<file path="config.mk">
export PLATFORM = ihp-sg13g2
export DESIGN_NAME = addsub_pipe
export DESIGN_NICKNAME = d
export VERILOG_FILES = /design/src/rtl/addsub_pipe.sv
export SDC_FILE = /design/constraint.sdc
export NUM_CORES = 1
export LEC_CHECK = 0
export CORE_ASPECT_RATIO = 1.4
export CORE_MARGIN = 24
export CORE_UTILIZATION = 50
export DETAILED_ROUTE_END_ITERATION = 10
export DONT_BUFFER_PORTS = 1
export PLACE_DENSITY = 0.68
export SLEW_MARGIN = 20
export SYNTH_ARGS = -nofsm -noshare
export SYNTH_HDL_FRONTEND = slang
export SYNTH_SLANG_ARGS = --single-unit
</file>
<file path="constraint.sdc">
create_clock -name clk -period 1.8 [get_ports clk]
set_clock_uncertainty 0.2 [all_clocks]
set_input_delay 0.09 -clock clk [delete_from_list [all_inputs] [get_ports clk]]
set_output_delay 0.09 -clock clk [all_outputs]
set_load 0.1 [all_outputs]
</file>
<file path="src/rtl/addsub_pipe.sv">
`default_nettype none
// ============================================================================
//  Module  : addsub_pipe
//  Brief   : Segmented, pipelined two's-complement add/sub with stream
//            handshake, optional signed saturation and carry/ovf/zero/neg flags.
//  Rev     : 1.0
// ============================================================================
module addsub_pipe #(
   parameter int WIDTH = 16,
   parameter int SEG   = 4
) (
   input  logic             clk,
   input  logic             rst,
   input  logic             in_valid,
   output logic             in_ready,
   input  logic [WIDTH-1:0] in_a,
   input  logic [WIDTH-1:0] in_b,
   input  logic             in_op,
   input  logic             in_cin,
   input  logic             in_sat,
   output logic             out_valid,
   input  logic             out_ready,
   output logic [WIDTH-1:0] out_result,
   output logic             out_cout,
   output logic             out_ovf,
   output logic             out_zero,
   output logic             out_neg
);

   // WIDTH must be a whole multiple of SEG.
   localparam int c_STAGES = WIDTH / SEG;
   localparam int c_LAST   = c_STAGES - 1;
   localparam int c_NMID   = (c_STAGES > 1) ? c_STAGES - 1 : 1;

   localparam logic [WIDTH-1:0] c_MAXPOS = {1'b0, {(WIDTH-1){1'b1}}};
   localparam logic [WIDTH-1:0] c_MINNEG = {1'b1, {(WIDTH-1){1'b0}}};

   // Stage inputs (from the ports for stage 0, from the previous register otherwise)
   logic [WIDTH-1:0] w_a   [c_STAGES];
   logic [WIDTH-1:0] w_b   [c_STAGES];
   logic [WIDTH-1:0] w_s   [c_STAGES];
   logic             w_c   [c_STAGES];
   logic             w_sat [c_STAGES];
   logic             w_v   [c_STAGES];
   logic [SEG:0]     w_seg [c_STAGES];
   logic [WIDTH-1:0] w_sn  [c_STAGES];

   logic [WIDTH-1:0] r_a   [c_NMID];
   logic [WIDTH-1:0] r_b   [c_NMID];
   logic [WIDTH-1:0] r_s   [c_NMID];
   logic             r_c   [c_NMID];
   logic             r_sat [c_NMID];
   logic             r_v   [c_NMID];

   logic             r_out_valid;
   logic [WIDTH-1:0] r_out_result;
   logic             r_out_cout;
   logic             r_out_ovf;
   logic             r_out_zero;
   logic             r_out_neg;

   logic             w_adv;
   logic [WIDTH-1:0] w_raw;
   logic             w_cout;
   logic             w_ovf;
   logic [WIDTH-1:0] w_res;

   assign w_adv    = !r_out_valid | out_ready;
   assign in_ready = w_adv;

   generate
      for (genvar k = 0; k < c_STAGES; k++) begin : g_stage
         if (k == 0) begin : g_first
            assign w_a[k]   = in_a;
            assign w_b[k]   = in_b ^ {WIDTH{in_op}};
            assign w_s[k]   = '0;
            assign w_c[k]   = in_cin;
            assign w_sat[k] = in_sat;
            assign w_v[k]   = in_valid;
         end else begin : g_next
            assign w_a[k]   = r_a[k-1];
            assign w_b[k]   = r_b[k-1];
            assign w_s[k]   = r_s[k-1];
            assign w_c[k]   = r_c[k-1];
            assign w_sat[k] = r_sat[k-1];
            assign w_v[k]   = r_v[k-1];
         end

         assign w_seg[k] = {1'b0, w_a[k][k*SEG +: SEG]}
                         + {1'b0, w_b[k][k*SEG +: SEG]}
                         + {{SEG{1'b0}}, w_c[k]};
         // Bits above this segment are still zero, so OR merges the new slice.
         assign w_sn[k]  = w_s[k] | (WIDTH'(w_seg[k][SEG-1:0]) << (k*SEG));
      end
   endgenerate

   assign w_raw  = w_sn[c_LAST];
   assign w_cout = w_seg[c_LAST][SEG];
   // Carry into the MSB is a^b^sum at that bit; overflow is it XOR carry-out.
   assign w_ovf  = w_a[c_LAST][WIDTH-1] ^ w_b[c_LAST][WIDTH-1] ^ w_raw[WIDTH-1] ^ w_cout;

   always_comb begin
      w_res = w_raw;
      if (w_sat[c_LAST] && w_ovf) begin
         w_res = w_raw[WIDTH-1] ? c_MAXPOS : c_MINNEG;
      end
   end

   always_ff @(posedge clk) begin
      if (rst) begin
         for (int k = 0; k < c_NMID; k++) begin
            r_v[k]   <= 1'b0;
            r_a[k]   <= '0;
            r_b[k]   <= '0;
            r_s[k]   <= '0;
            r_c[k]   <= 1'b0;
            r_sat[k] <= 1'b0;
         end
         r_out_valid  <= 1'b0;
         r_out_result <= '0;
         r_out_cout   <= 1'b0;
         r_out_ovf    <= 1'b0;
         r_out_zero   <= 1'b0;
         r_out_neg    <= 1'b0;
      end else if (w_adv) begin
         for (int k = 0; k < c_NMID; k++) begin
            r_v[k]   <= w_v[k];
            r_a[k]   <= w_a[k];
            r_b[k]   <= w_b[k];
            r_s[k]   <= w_sn[k];
            r_c[k]   <= w_seg[k][SEG];
            r_sat[k] <= w_sat[k];
         end
         r_out_valid  <= w_v[c_LAST];
         r_out_result <= w_res;
         r_out_cout   <= w_cout;
         r_out_ovf    <= w_ovf;
         r_out_zero   <= (w_res == '0);
         r_out_neg    <= w_res[WIDTH-1];
      end
   end

   assign out_valid  = r_out_valid;
   assign out_result = r_out_result;
   assign out_cout   = r_out_cout;
   assign out_ovf    = r_out_ovf;
   assign out_zero   = r_out_zero;
   assign out_neg    = r_out_neg;

endmodule
`default_nettype wire
</file>
<file path="ihp-sg13g2_excerpts/config.mk">
# From ihp-sg13g2/config.mk (excerpt)
# A value set with ?= is a default, which the design's own settings replace.
export DONT_USE_CELLS += \
sg13g2_lgcp_1 \
sg13g2_sighold \
sg13g2_slgcp_1 \
sg13g2_dfrbp_2
export IO_PLACER_V ?= Metal2
export IO_PLACER_H ?= Metal3
export MIN_ROUTING_LAYER    ?= Metal2
export MAX_ROUTING_LAYER    ?= Metal5
</file>
<file path="ihp-sg13g2_excerpts/tech.lef">
# From ihp-sg13g2/lef/sg13g2_tech.lef (excerpt)
LAYER Metal1
  TYPE ROUTING ;
  DIRECTION HORIZONTAL ;
  PITCH 0.42 ;
  WIDTH 0.16 ;
END Metal1
LAYER Metal2
  TYPE ROUTING ;
  DIRECTION VERTICAL ;
  PITCH 0.48 ;
  WIDTH 0.20 ;
END Metal2
LAYER Metal3
  TYPE ROUTING ;
  DIRECTION HORIZONTAL ;
  PITCH 0.42 ;
  WIDTH 0.20 ;
END Metal3
LAYER Metal4
  TYPE ROUTING ;
  DIRECTION VERTICAL ;
  PITCH 0.48 ;
  WIDTH 0.20 ;
END Metal4
LAYER Metal5
  TYPE ROUTING ;
  DIRECTION HORIZONTAL ;
  PITCH 0.42 ;
  WIDTH 0.20 ;
END Metal5
# From ihp-sg13g2/lef/sg13g2_stdcell.lef (excerpt)
SITE CoreSite
  CLASS CORE ;
  SIZE 0.48 BY 3.78 ;
END CoreSite
</file>
<file path="ihp-sg13g2_excerpts/setRC.tcl">
# From ihp-sg13g2/setRC.tcl (excerpt)
# Resistance in kohm and capacitance in pF, per um of wire. Final timing uses extracted values instead.
set_layer_rc -layer Metal2 -resistance 2.53519E-03 -capacitance 1.69121E-04
set_layer_rc -layer Metal3 -resistance 1.54329E-03 -capacitance 1.82832E-04
set_layer_rc -layer Metal4 -resistance 6.31424E-04 -capacitance 1.66454E-04
set_layer_rc -layer Metal5 -resistance 6.84051E-04 -capacitance 8.57431E-05
set_wire_rc -signal -resistance 2.07259E-03 -capacitance 1.73072E-04
set_wire_rc -clock -resistance 2.48603E-03 -capacitance 1.44812E-04
</file>
<file path="ihp-sg13g2_excerpts/cells.lib">
/* An excerpt, not the whole library; the values are those that the flow read. Cells: for some kinds
   of gate, the type with the most total area after synthesis of the first run. It also covers part
   of the worst setup path after layout of the first run. Delay tables are given for some arcs of
   that path. Of an arc's conditions, only those that set its delay on the path are kept. Other
   cells, attributes and tables are omitted. */
/* ihp-sg13g2/lib/sg13g2_stdcell_typ_1p20V_25C.lib */
library (sg13g2_stdcell_typ_1p20V_25C) {
  delay_model : table_lookup;
  capacitive_load_unit (1,pf);
  leakage_power_unit : "1pW";
  time_unit : "1ns";
  voltage_unit : "1V";
  input_threshold_pct_fall : 50;
  input_threshold_pct_rise : 50;
  nom_temperature : 25;
  nom_voltage : 1.2;
  output_threshold_pct_fall : 50;
  output_threshold_pct_rise : 50;
  slew_lower_threshold_pct_fall : 20;
  slew_lower_threshold_pct_rise : 20;
  slew_upper_threshold_pct_fall : 80;
  slew_upper_threshold_pct_rise : 80;
  operating_conditions (sg13g2_stdcell_typ_1p20V_25C) {
    process : 1;
    temperature : 25;
    voltage : 1.2;
  }
  lu_table_template (TIMING_DELAY_7x7ds1) {
    variable_1 : input_net_transition;
    variable_2 : total_output_net_capacitance;
  }
  cell (sg13g2_a21oi_1) {
    area : 9.072;
    cell_leakage_power : 114.477;
    pin (Y) {
      direction : "output";
      function : "!((A1*A2)+B1)";
    }
    pin (A1) {
      direction : "input";
      capacitance : 0.00301392;
    }
    pin (A2) {
      direction : "input";
      capacitance : 0.00304949;
    }
    pin (B1) {
      direction : "input";
      capacitance : 0.00287829;
    }
  }
  cell (sg13g2_dfrbpq_1) {
    area : 48.9888;
    cell_leakage_power : 510.516;
    pin (Q) {
      direction : "output";
      function : "IQ";
    }
    pin (CLK) {
      direction : "input";
      capacitance : 0.00276968;
    }
    pin (D) {
      direction : "input";
      capacitance : 0.00141962;
    }
    pin (RESET_B) {
      direction : "input";
      capacitance : 0.00508666;
    }
    ff (IQ,IQN) {
      clear : "RESET_B'";
      clocked_on : "CLK";
      next_state : "D";
    }
  }
  cell (sg13g2_nand2_1) {
    area : 7.2576;
    cell_leakage_power : 81.2456;
    pin (Y) {
      direction : "output";
      function : "!(A*B)";
    }
    pin (A) {
      direction : "input";
      capacitance : 0.00288593;
    }
    pin (B) {
      direction : "input";
      capacitance : 0.00297812;
    }
  }
  cell (sg13g2_nor2_1) {
    area : 7.2576;
    cell_leakage_power : 82.9235;
    pin (Y) {
      direction : "output";
      function : "!(A+B)";
    }
    pin (A) {
      direction : "input";
      capacitance : 0.00304068;
    }
    pin (B) {
      direction : "input";
      capacitance : 0.00291906;
    }
  }
  cell (sg13g2_nor4_1) {
    area : 10.8864;
    pin (Y) {
      direction : "output";
      function : "!(A+B+C+D)";
      timing () {
        related_pin : "B";
        timing_sense : negative_unate;
        timing_type : combinational;
        cell_rise (TIMING_DELAY_7x7ds1) {
          index_1 ("0.0186, 0.0966, 0.174, 0.3294, 0.6408, 1.263, 2.5074");
          index_2 ("0.001, 0.0234, 0.039, 0.0648, 0.108, 0.18, 0.3");
          values ( \
            "0.110973, 0.377816, 0.561058, 0.863887, 1.37066, 2.21586, 3.62286", \
            "0.136035, 0.404107, 0.587948, 0.891238, 1.39861, 2.24406, 3.65119", \
            "0.152795, 0.425111, 0.609337, 0.912966, 1.42021, 2.26533, 3.6744", \
            "0.176436, 0.465207, 0.650311, 0.954239, 1.46609, 2.30749, 3.71512", \
            "0.20601, 0.536736, 0.730395, 1.03846, 1.54689, 2.39279, 3.80151", \
            "0.242056, 0.649116, 0.865109, 1.19216, 1.71385, 2.56176, 3.97013", \
            "0.303205, 0.820733, 1.07775, 1.44935, 2.01475, 2.89457, 4.31428" \
          );
        }
      }
    }
    pin (A) {
      direction : "input";
      capacitance : 0.00298675;
    }
    pin (B) {
      direction : "input";
      capacitance : 0.003003;
    }
    pin (C) {
      direction : "input";
      capacitance : 0.00297233;
    }
    pin (D) {
      direction : "input";
      capacitance : 0.00283259;
    }
  }
  cell (sg13g2_o21ai_1) {
    area : 9.072;
    cell_leakage_power : 126.64;
    pin (Y) {
      direction : "output";
      function : "!((A1+A2)*B1)";
    }
    pin (A1) {
      direction : "input";
      capacitance : 0.00337155;
    }
    pin (A2) {
      direction : "input";
      capacitance : 0.0033406;
    }
    pin (B1) {
      direction : "input";
      capacitance : 0.00320963;
    }
  }
  cell (sg13g2_xnor2_1) {
    area : 14.5152;
    pin (Y) {
      direction : "output";
      function : "!(A^B)";
      timing () {
        related_pin : "B";
        timing_sense : positive_unate;
        timing_type : combinational;
        when : "A";
        cell_fall (TIMING_DELAY_7x7ds1) {
          index_1 ("0.0186, 0.0966, 0.174, 0.3294, 0.6408, 1.263, 2.5074");
          index_2 ("0.001, 0.0234, 0.039, 0.0648, 0.108, 0.18, 0.3");
          values ( \
            "0.0719399, 0.16319, 0.226812, 0.332832, 0.510714, 0.807499, 1.30246", \
            "0.103958, 0.197621, 0.261463, 0.36738, 0.544958, 0.841922, 1.3369", \
            "0.124748, 0.219568, 0.283388, 0.389361, 0.566959, 0.863857, 1.35867", \
            "0.154555, 0.252014, 0.315671, 0.421833, 0.598694, 0.895938, 1.39053", \
            "0.19492, 0.296388, 0.360298, 0.466335, 0.643191, 0.939194, 1.43381", \
            "0.244924, 0.354675, 0.419307, 0.524735, 0.701758, 0.997893, 1.49123", \
            "0.304219, 0.432399, 0.497355, 0.60497, 0.782212, 1.07803, 1.5721" \
          );
        }
      }
    }
    pin (A) {
      direction : "input";
      capacitance : 0.00562179;
    }
    pin (B) {
      direction : "input";
      capacitance : 0.00508831;
    }
  }
}
</file>
==> Word level (Yosys, flattened, before mapping) <==
Memories as Yosys holds them, arrays and structs flattened. A register that Yosys moved wholly into a read port is not among the register bits.
Index checks and enable logic that the tools add are counted.
{ "totals": {"inputBits": 39, "memories": 6, "mem_bits_rw": 153, "latch_bits": 0, "rom_bits": 0, "wordCells": 73, "ff_bits": 20, "out_inout_bits": 22} }
{ "mem_list": {"columns": ["memory", "words", "word_bits", "rd", "rd_ports_with_merged_regs", "write_ports", "line", "source"], "rows": [
  ["r_a", 3, 16, 3, 0, 3, "48", "logic [WIDTH-1:0] r_a [c_NMID];"],
  ["r_b", 3, 16, 3, 0, 3, "49", "logic [WIDTH-1:0] r_b [c_NMID];"],
  ["r_s", 3, 16, 3, 0, 3, "50", "logic [WIDTH-1:0] r_s [c_NMID];"],
  ["r_c", 3, 1, 3, 0, 3, "51", "logic r_c [c_NMID];"],
  ["r_sat", 3, 1, 3, 0, 3, "52", "logic r_sat [c_NMID];"],
  ["r_v", 3, 1, 3, 1, 3, "53", "logic r_v [c_NMID];"]
]} }
{ "op_classes": {"mul": 0, "bitwise": 26, "shifts": 0, "reduce_logical": 3, "n_addsub": 8, "div": 0, "n_eq_ne": 0, "magnitude_cmp": 0, "muxes": 25} }
{ "ops": {"columns": ["operator", "count"], "rows": [
  ["$mux W16", 11],
  ["$add A4 B4 Y5", 4],
  ["$add A5 B1 Y5", 4],
  ["$or A1 B1 Y1", 19],
  ["$logic_not A16 Y1", 1],
  ["$or A16 B12 Y16", 1],
  ["$or A16 B16 Y16", 1],
  ["$or A16 B8 Y16", 1],
  ["$xor A16 B16 Y16", 1],
  ["$mux W1", 14],
  ["$xor A1 B1 Y1", 3],
  ["$logic_and A1 B1 Y1", 1],
  ["$logic_not A1 Y1", 1]
]} }

==> Depth between registers and ports, before layout <==
Gate-level depths: netlist of the first run.
An unclocked memory read counts as a cell.
{ "logic_depth": {"depth_word": 9, "ltp_mapped": 8, "ltp_nobuf": 6} }

==> Worst setup path after synthesis of the first run <==
No wires, ideal clock.
{ "synth_path": {"kind": "register to register", "from": "register r_out_valid, in the netlist out_valid, read port of r_v", "to": "memory r_s[2][9], in the netlist r_s[0][41]", "arrival_ns": 1.538, "required_time_ns": 1.475, "path_buffers": 3, "synth_period_minus_slack_ns": 1.863, "setup_ns": 0.125, "path_slack_ns": -0.063, "path_stages_with_launch": 8, "path_cell_list": "dfrbpq_1 -> nor2b_1 -> buf_1 -> inv_1 -> buf_1 -> buf_1 -> a21oi_1 -> nor2_1"} }
{ "synth_rtl": {"columns": ["item", "line", "source"], "rows": [
  ["from (decl)", "55", "logic r_out_valid;"],
  ["to (decl)", "50", null]
]} }

==> The excerpt's cells in the synthesized netlist of the first run <==
{ "synth_cell_usage": {"columns": ["cell_type", "count", "total_area_um2"], "rows": [
  ["dfrbpq_1", 101, 4947.9],
  ["nand2_1", 128, 929.0],
  ["a21oi_1", 90, 816.5],
  ["o21ai_1", 43, 390.1],
  ["nor2_1", 50, 362.9],
  ["xnor2_1", 21, 304.8],
  ["nor4_1", 4, 43.5],
  ["other types (24)", 171, 1616.5],
  ["all cells", 608, 9411.2]
]} }

==> Cell delays on the worst setup path of the routed design of the first run <==
Loads are pin plus wire capacitance. Wire resistance can move a delay away from a plain table lookup.
{ "layout_path_start": {"kind": "input to register", "port_arrival_ns": 0.0900} }
{ "layout_path_arcs": {"columns": ["cell_type", "arc", "edge_in_out", "wire_delay_in_ns", "input_slew_ns", "output_load_pF", "arc_delay_ns", "out_arrival_ns"], "rows": [
  ["dlygate4sd3_1", "A to X", "fall to fall", 0.0001, 0.0002, 0.0087, 0.3755, 0.4656],
  ["xnor2_1", "B to Y", "fall to fall", 0.0001, 0.0531, 0.0066, 0.1091, 0.5748],
  ["dlygate4sd3_1", "A to X", "fall to fall", 0.0000, 0.0579, 0.0039, 0.3909, 0.9658],
  ["nor2_1", "A to Y", "fall to rise", 0.0000, 0.0395, 0.0112, 0.1086, 1.0744],
  ["nor4_1", "D to Y", "rise to fall", 0.0001, 0.1142, 0.0046, 0.0665, 1.1410],
  ["nor4_1", "B to Y", "fall to rise", 0.0000, 0.0436, 0.0053, 0.1698, 1.3109],
  ["dlygate4sd3_1", "A to X", "rise to rise", 0.0000, 0.1471, 0.0077, 0.4284, 1.7393]
]} }
{ "layout_path_end": {"arrival_ns": 1.7395, "required_time_ns": 1.7762, "path_slack_ns": 0.0368} }

==> flow_summary.ini, run 1 <==
[grt]
antenna_found_initial = 0
grt_first_pass_wirelength_mm = 27.4
grt_max_degree = 61
grt_usage = 0.0685
grt_remaining_overflow = 0
grt_pass1_vias = 4387

[clock_tree]
cts_tree = done
path_clk_slew_ps = 30
htreeDepth = 4
cts_buffers = 17
clk_latency_ps = 310
cts_root_buffer = buf_8
clockBufferDepth = 2
cts_sinks = 101

[placement]
preCtsSetupSlack_ps = 159
gp_congestion = 0.515
placedCellCount = 726
portBuffers = 0
dp_hpwl_mm = 12.1

[critical_path]
crit_chain = dlygate4sd3_1 -> xnor2_1 -> dlygate4sd3_1 -> nor2_1 -> nor4_1 -> nor4_1 -> dlygate4sd3_1
crit_path_frequent_cell = dlygate4sd3_1
worstSetupPathType = in -> reg
start_kind = input port
cp_top_family = buffers and inverters
slowest_delay_ps = 430
worstSetupEndpointType = flip-flop
critPathBufInv = 3
cp_max_fo = 3
arrival_ps = 1740
critPathSlowestCell = dlygate4sd3_1
crit_required_ps = 1780
r2r_start = out_valid
setup.worst_path.start = in_b[2]

[floorplanning]
die_h_microns = 210
num_rows = 42
start_util = 0.512
die_area_sq_um = 34500
die_x_microns = 164
core-area_sq_um = 18400
tap_cells = 0
ios = 61

[finish]
antenna_cells = 0
syn_to_final_growth_pct = 32.4
fin_util = 0.679
fin_cells = 848
fill_cells = 901
nets = 878
drive_gt1_frac = 0.0413

[timing]
finalCritPeriodShare = 0.980
fmax_mhz = 567
finalWorstSetupSlack_ps = 36.8
finalHoldViolations = 0
rsz0062_at_grt = yes
finalMaxSlewViolations = 0
drv_fanout = 2
max-slew-margin-rel = 0.824
fin_crit_ps = 1760
worst_pin_slew_ps = 442
setup_viol = 0
hold_slack_ps = 25.9

[detailed_routing]
drcViolationCount = 0
wl_metal3_mm = 6.76
vias = 4516
wire_per_inst_microns = 20.6
vias_per_cell = 5.33
wl_metal2_mm = 10.2
routed_wl_mm = 17.5
drt_iter0_drc = 236
top_layer = Metal4
ant_nets = 0
drtPass1Iterations = 4
metal4_length_microns = 476

[status]
outcome = finished with violations
violations = max-fanout violations

[yosys]
synth-seq-cells = 101
synth_cells = 608
synth.top_cell.area_share = 0.526
yosys.cell_types.count = 31
ys_warn_count = 1
avgSynthCellArea_sq_um = 15.5
ys_top_cells_by_area = dfrbpq_1 53%, nand2_1 9.9%, a21oi_1 8.7%, o21ai_1 4.1%, nor2_1 3.9%
synth_common_cells = 128 x nand2_1, 101 x dfrbpq_1, 90 x a21oi_1
synth_most_common_cell = nand2_1
synth_top_area_cell = dfrbpq_1
ys.flop_type = dfrbpq_1
yosysSeqAreaShare = 0.526
syn_area_sq_um = 9410

[min_path]
worstHoldPathType = in -> reg
hold_start = rst

[power]
ir_worst_vdd_uv = 10800
power_leakage_uw = 0.448
power.density_nw_per_um2 = 464

[flow_run]
cap_viol_max_count = 0
[stage by stage]
step                      total power, uW  TNS, ps  cell area [sq um]
final                                5790        0              12500
after global routing                 5990     -277              12500
after CTS                            5800        0              12300
after detailed placement             3640        0              10300
after global placement               3630        0              10300
after floorplan                      3580        0              10100
[where the power goes]
group	internal [uW]	switching, uW
clock	1350	656
sequential	3200	57.4
combinational	249	270
total	4800	984
[worst reg2reg max path, stage by stage (launching register included)]
cell and delay [ps]:
dfrbpq_1 200, nor2b_2 170, buf_2 150, buf_1 130, buf_1 170, nand2_1 90
a21oi_1 80, dlygate4sd3_1 390
[repair_timing]
item,CTS,global route
hold endpoints to repair,89,10
setup endpoints to repair,0,25
setup buffers,0,8
hold buffers,74,2
gates resized for setup,0,7
[final timing paths]
kind | to | slack, ps | depth (start not counted)
max | r_c[0][0] | 40 | 7
min | r_s[0][36] | 30 | 2
max reg2reg | r_v[2] | 90 | 7
min reg2reg | r_b[0][44] | 90 | 2
[sequential cells by signal, summed over array words and instances, names as in the netlist]
register and flops:
r_s 24, out_result 15, r_c 3, out_cout 1, r_a 24, out_valid 1
r_v 3, r_b 24, out_ovf 1, out_zero 1, out_neg 1, r_sat 3
[routing by layer]
layer / vias up / global-route usage
Metal2: 1959 / 0.188
Metal1: 2462 / -
Metal3: 95 / 0.0948
Metal4: 0 / 0
Metal5: - / 0
[layout make-up]
class | count | area [sq um] | share of cell area
Tie cell | 101 | 733 | 0.0588
Sequential cell | 101 | 4950 | 0.397
Clock buffer | 17 | 749 | 0.0601
Timing Repair Buffer | 156 | 1850 | 0.149
Multi-Input combinational cell | 441 | 4000 | 0.321
Clock inverter | 11 | 59.9 | 0.00480
Inverter | 21 | 116 | 0.00932
[kinds of logic after synthesis]
family,count (synthesis),synth area share
and+or+nand+nor,254,0.215
AOI/OAI and AO/OA,147,0.148
DFF,101,0.526
buffers and inverters,65,0.0495
xor gates and xnor gates,40,0.0617
other,1,0.000771
[placed cells by master, fill, tap and decap left out, drive strengths merged]
cell type / Yosys / routed
dlygate4sd3: 0 / 76
a221oi: 3 / 3
a21o: 6 / 6
o21ai: 43 / 43
and3: 4 / 4
or3: 1 / 1
or2: 5 / 5
nor3: 28 / 28
xnor2: 21 / 21
nor4: 4 / 4
a21oi: 92 / 92
nand2: 128 / 128
nor2b: 3 / 3
nand3: 7 / 7
xor2: 19 / 19
dfrbpq: 101 / 101
tiehi: 1 / 101
a22oi: 3 / 3
and4: 1 / 1
buf: 44 / 97
nor2: 50 / 50
inv: 21 / 32
nand4: 3 / 3
nand2b: 3 / 3
and2: 17 / 17
Note: power is estimated with default switching activity, not from simulation.
==> run 2: changes to the inputs <==
--- a/config.mk
+++ b/config.mk
@@ -7,10 +7,10 @@
 export LEC_CHECK = 0
 export CORE_ASPECT_RATIO = 1.4
 export CORE_MARGIN = 24
-export CORE_UTILIZATION = 50
+export CORE_UTILIZATION = 54
 export DETAILED_ROUTE_END_ITERATION = 10
 export DONT_BUFFER_PORTS = 1
-export PLACE_DENSITY = 0.68
+export PLACE_DENSITY = 0.72
 export SLEW_MARGIN = 20
 export SYNTH_ARGS = -nofsm -noshare
 export SYNTH_HDL_FRONTEND = slang
==> constraint.sdc (replaced) <==
create_clock -name clk -period 1.8 [get_ports clk]
set_clock_uncertainty 0.2 [all_clocks]
set_input_delay 0.09 -clock clk [delete_from_list [all_inputs] [get_ports clk]]
set_output_delay 0.09 -clock clk [all_outputs]
set_load 0.02 [all_outputs]
==> flow_summary.ini, run 2 (synthesis gave the netlist of run 1 again) <==
[floorplanning]
start_util = 0.559
core-area_sq_um = 16800
ios = 61
die_h_microns = 204
die_x_microns = 160
tap_cells = 0
die_area_sq_um = 32600
num_rows = 40

[clock_tree]
cts_sinks = 101
clk_latency_ps = 290
clockBufferDepth = 2
cts_root_buffer = buf_8
path_clk_slew_ps = 30
cts_tree = done
htreeDepth = 4
cts_buffers = 17

[grt]
antenna_found_initial = 0
grt_first_pass_wirelength_mm = 28.7
grt_remaining_overflow = 0
metal2_usage = 0.210
grt_usage = 0.0756
use_metal3 = 0.102
grt_pass1_vias = 4541
metal4_usage = 0.00358
gr-max-usage-layer = Metal2
grt_max_degree = 45

[critical_path]
crit_required_ps = 1780
critPathSlowestCell = dlygate4sd3_1
arrival_ps = 1740
crit_chain = a21o_2 -> and3_2 -> o21ai_1 -> a22oi_1 -> nand3_1 -> a21oi_1 -> dlygate4sd3_1
worstSetupPathType = reg -> reg
slowest_delay_ps = 380
cp_max_fo = 4
cp_top_family = compound AO/OA/AOI/OAI gates
critPathBufInv = 1
start_kind = flip-flop
worstSetupEndpointType = flip-flop
r2r_setup_slack_ps = 40

[power]
power_leakage_uw = 0.369
finalPower_uw = 5740
internal_power_uw = 4820
pwr-share-clk = 0.349
netSwitchingFraction = 0.161
combPwrFrac = 0.080
ir_worst_vdd_uv = 7200
pwr-share-seq = 0.571
switching_power_uw = 924
power.density_nw_per_um2 = 462

[finish]
drive_gt1_frac = 0.0324
fill_cells = 728
largest_registers = r_a: 24 flops, r_b: 24 flops, r_s: 24 flops
layout_commonest_cell = nand2_1
nets = 864
antenna_cells = 0
syn_to_final_growth_pct = 32.1
fin_area_sq_um = 12400
final_cell_mix = 128 x nand2_1, 101 x dfrbpq_1, 101 x tiehi

[placement]
preCtsSetupSlack_ps = 160
placed_area_sq_um = 10100
dp_hpwl_mm = 12.1
gp_congestion = 0.525
portBuffers = 0

[timing]
fmax_mhz = 570
finalMaxSlewViolations = 0
fin_crit_ps = 1760
drv_fanout = 1
worst_pin_slew_ps = 266
finalHoldViolations = 0
finalWorstSetupSlack_ps = 44.4
max-slew-margin-rel = 0.894
finalCritPeriodShare = 0.975
hold_slack_ps = 5.24
setup_viol = 0

[min_path]
worstHoldPathType = in -> reg

[detailed_routing]
drtPass1Iterations = 4
vias = 4638
drt_iter0_drc = 292
vias_per_cell = 5.56
wire_per_inst_microns = 21.6
drcViolationCount = 0
ant_nets = 0
routed_wl_mm = 18.0

[status]
violations = max-fanout violations
outcome = finished with violations

[flow_run]
cap_viol_max_count = 0
[run 2: power by group through the flow]
stage                     logic, uW  clock network, uW  registers [uW]
after floorplan                 242                  0            3280
after global placement          254                  0            3300
after detailed placement        264                  0            3310
after CTS                       439               2040            3280
after global routing            508               2110            3290
final                           458               2010            3280
[run 2: area by class of cell]
class	count	area, sq um	area share
Inverter	21	114	0.00920
Sequential cell	101	4950	0.398
Tie cell	101	733	0.0590
Timing Repair Buffer	142	1830	0.147
Multi-Input combinational cell	441	3990	0.321
Clock buffer	17	749	0.0603
Clock inverter	11	59.9	0.00482
[run 2: path summary, 6_finish.rpt]
check / start / end / cells after the start
max: r_c[0][2] / out_neg / 7
min: rst / out_cout / 4
max reg2reg: r_c[0][2] / out_neg / 7
min reg2reg: r_a[0][14] / r_a[0][14] / 2
[run 2: what timing repair did]
action,4_1_cts,5_1_grt
endpoints found under the setup margin,0,30
setup buffers,0,7
resized for setup,0,2
endpoints found under the hold margin,87,0
hold buffers,88,0
[run 2: through the flow]
stage,utilization,std cells,setup TNS [ps]
floorplan,-,708,0
global placement,0.599,705,0
detailed placement,0.599,705,0
CTS,0.733,821,0
global route,0.738,834,-15.3
finish,0.738,834,0
[run 2: layer usage]
| metal | wire (microns) | part of all wire |
|---|---|---|
| Metal2 | 10200 | 0.57 |
| Metal3 | 6830 | 0.38 |
| Metal4 | 917 | 0.051 |
| Metal5 | 31 | 0.0017 |
[run 2: worst min-delay path: stages]
cell     delay (ps)
inv_1            80
buf_1           180
o21ai_1          70
a21oi_1          40
==> run 3: changes to the inputs <==
--- a/config.mk
+++ b/config.mk
@@ -7,10 +7,10 @@
 export LEC_CHECK = 0
 export CORE_ASPECT_RATIO = 1.4
 export CORE_MARGIN = 24
-export CORE_UTILIZATION = 54
+export CORE_UTILIZATION = 50
 export DETAILED_ROUTE_END_ITERATION = 10
 export DONT_BUFFER_PORTS = 1
-export PLACE_DENSITY = 0.72
+export PLACE_DENSITY_LB_ADDON = 0.25
 export SLEW_MARGIN = 20
 export SYNTH_ARGS = -nofsm -noshare
 export SYNTH_HDL_FRONTEND = slang
==> flow_summary.ini, run 3 (synthesis gave the netlist of run 1 again) <==
[finish]
drive_gt1_frac = 0.0390
layout_commonest_cell = nand2_1
syn_to_final_growth_pct = 30.0
nets = 850
largest_registers = r_a: 24 flops, r_b: 24 flops, r_s: 24 flops
antenna_cells = 0
fin_cells = 820
final_cell_mix = 127 x nand2_1, 101 x dfrbpq_1, 101 x tiehi

[timing]
max-slew-margin-rel = 0.906
finalHoldViolations = 0
hold_slack_ps = 10.7
finalMaxSlewViolations = 0
setup_viol = 0
worst_pin_slew_ps = 235
fmax_mhz = 580
finalSetupTns_ps = 0
drv_fanout = 1
fin_crit_ps = 1730
rsz0062_at_grt = no
finalCritPeriodShare = 0.958

[critical_path]
crit_required_ps = 1790
start_kind = input port
worstSetupEndpointType = flip-flop
arrival_ps = 1710
cp_max_fo = 3
worstSetupPathType = in -> reg

[clock_tree]
cts_tree = done
cts_sinks = 101
clk_latency_ps = 310
path_clk_slew_ps = 30
cts_root_buffer = buf_8
clockBufferDepth = 2
htreeDepth = 4
cts_buffers = 17

[power]
internal_power_uw = 4790
power.density_nw_per_um2 = 466
ir_worst_vdd_uv = 8430
switching_power_uw = 918
netSwitchingFraction = 0.161
power_leakage_uw = 0.459
pwr-share-seq = 0.574
combPwrFrac = 0.074
pwr-share-clk = 0.352
finalPower_uw = 5710

[grt]
grt_remaining_overflow = 0
antenna_found_initial = 0
grt_first_pass_wirelength_mm = 28.2
grt_usage = 0.0702
grt_pass1_vias = 4575
grt_max_degree = 46

[floorplanning]
core-area_sq_um = 18400
die_h_microns = 210
start_util = 0.512
die_area_sq_um = 34500
die_x_microns = 164
ios = 61
tap_cells = 0
num_rows = 42

[detailed_routing]
routed_wl_mm = 17.8
ant_nets = 0
drtPass1Iterations = 4
wire_per_inst_microns = 21.7
vias_per_cell = 5.43
vias = 4453
drt_iter0_drc = 222
drcViolationCount = 0

[status]
violations = max-fanout violations
outcome = finished with violations

[flow_run]
cap_viol_max_count = 0

[placement]
portBuffers = 0
dp_hpwl_mm = 12.1
placedCellCount = 707
gp_congestion = 0.513

[min_path]
worstHoldPathType = in -> reg
[run 3: cell types whose count changed in the layout (fill, tap and decap cells not counted), sizes merged]
cell,change
buf,-3
dlygate4sd2,+1
dlygate4sd3,-12
[run 3: final timing paths]
kind                            slack, ps  cells after the start        from         end
worst max-delay path                   70                      9     in_b[2]   r_s[0][3]
worst min-delay path                   10                      2         rst   r_a[0][9]
worst max register to register         70                      7   out_valid   r_s[0][1]
worst min register to register        100                      2  r_a[0][12]  r_a[0][12]
[run 3: per-layer routing]
| layer | GRT usage | vias to the layer above | wire (microns) |
|---|---|---|---|
| Metal5 | 0 | - | 0 |
| Metal4 | 0.00320 | 0 | 733 |
| Metal3 | 0.104 | 105 | 7220 |
| Metal2 | 0.181 | 1944 | 9830 |
| Metal1 | - | 2404 | - |
[run 3: power by group through the flow]
stage / sequential, uW / combinational (uW) / clock [uW]
after floorplan: 3280 / 242 / 0
after global placement: 3300 / 256 / 0
after detailed placement: 3310 / 263 / 0
after CTS: 3280 / 407 / 2040
after global routing: 3290 / 468 / 2130
final: 3280 / 421 / 2010
[run 3: final cells by class]
type	instances	area (sq um)
inverters	21	116
clock inverters	11	59.9
repair buffers	128	1630
clock buffers	17	749
fillers	921	6130
multi-input cells	441	4000
flip-flops and latches	101	4950
tie cells	101	733
[run 3: critical path, cell delays in order]
cell	delay (ps)
dlygate4sd3_1	370
xnor2_1	110
nand2b_1	60
o21ai_1	60
a21oi_1	150
dlygate4sd3_1	420
nand2_1	40
dlygate4sd3_1	380
nand3_1	30
[run 3: timing repair]
action | CTS | global route
setup buffers | 0 | 1
hold endpoints to repair | 84 | 2
hold buffers | 76 | 1
gates resized for setup | 0 | 6
endpoints found under the setup margin | 0 | 27
[run 3: per-stage QoR]
stage	utilization	setup WS, ps	area, sq um
3_3_place_gp	0.551	300	10100
2_1_floorplan	-	377	10100
3_5_place_dp	0.551	238	10100
6_report	0.666	74.9	12200
4_1_cts	0.662	8.67	12200
5_1_grt	0.666	4.33	12200
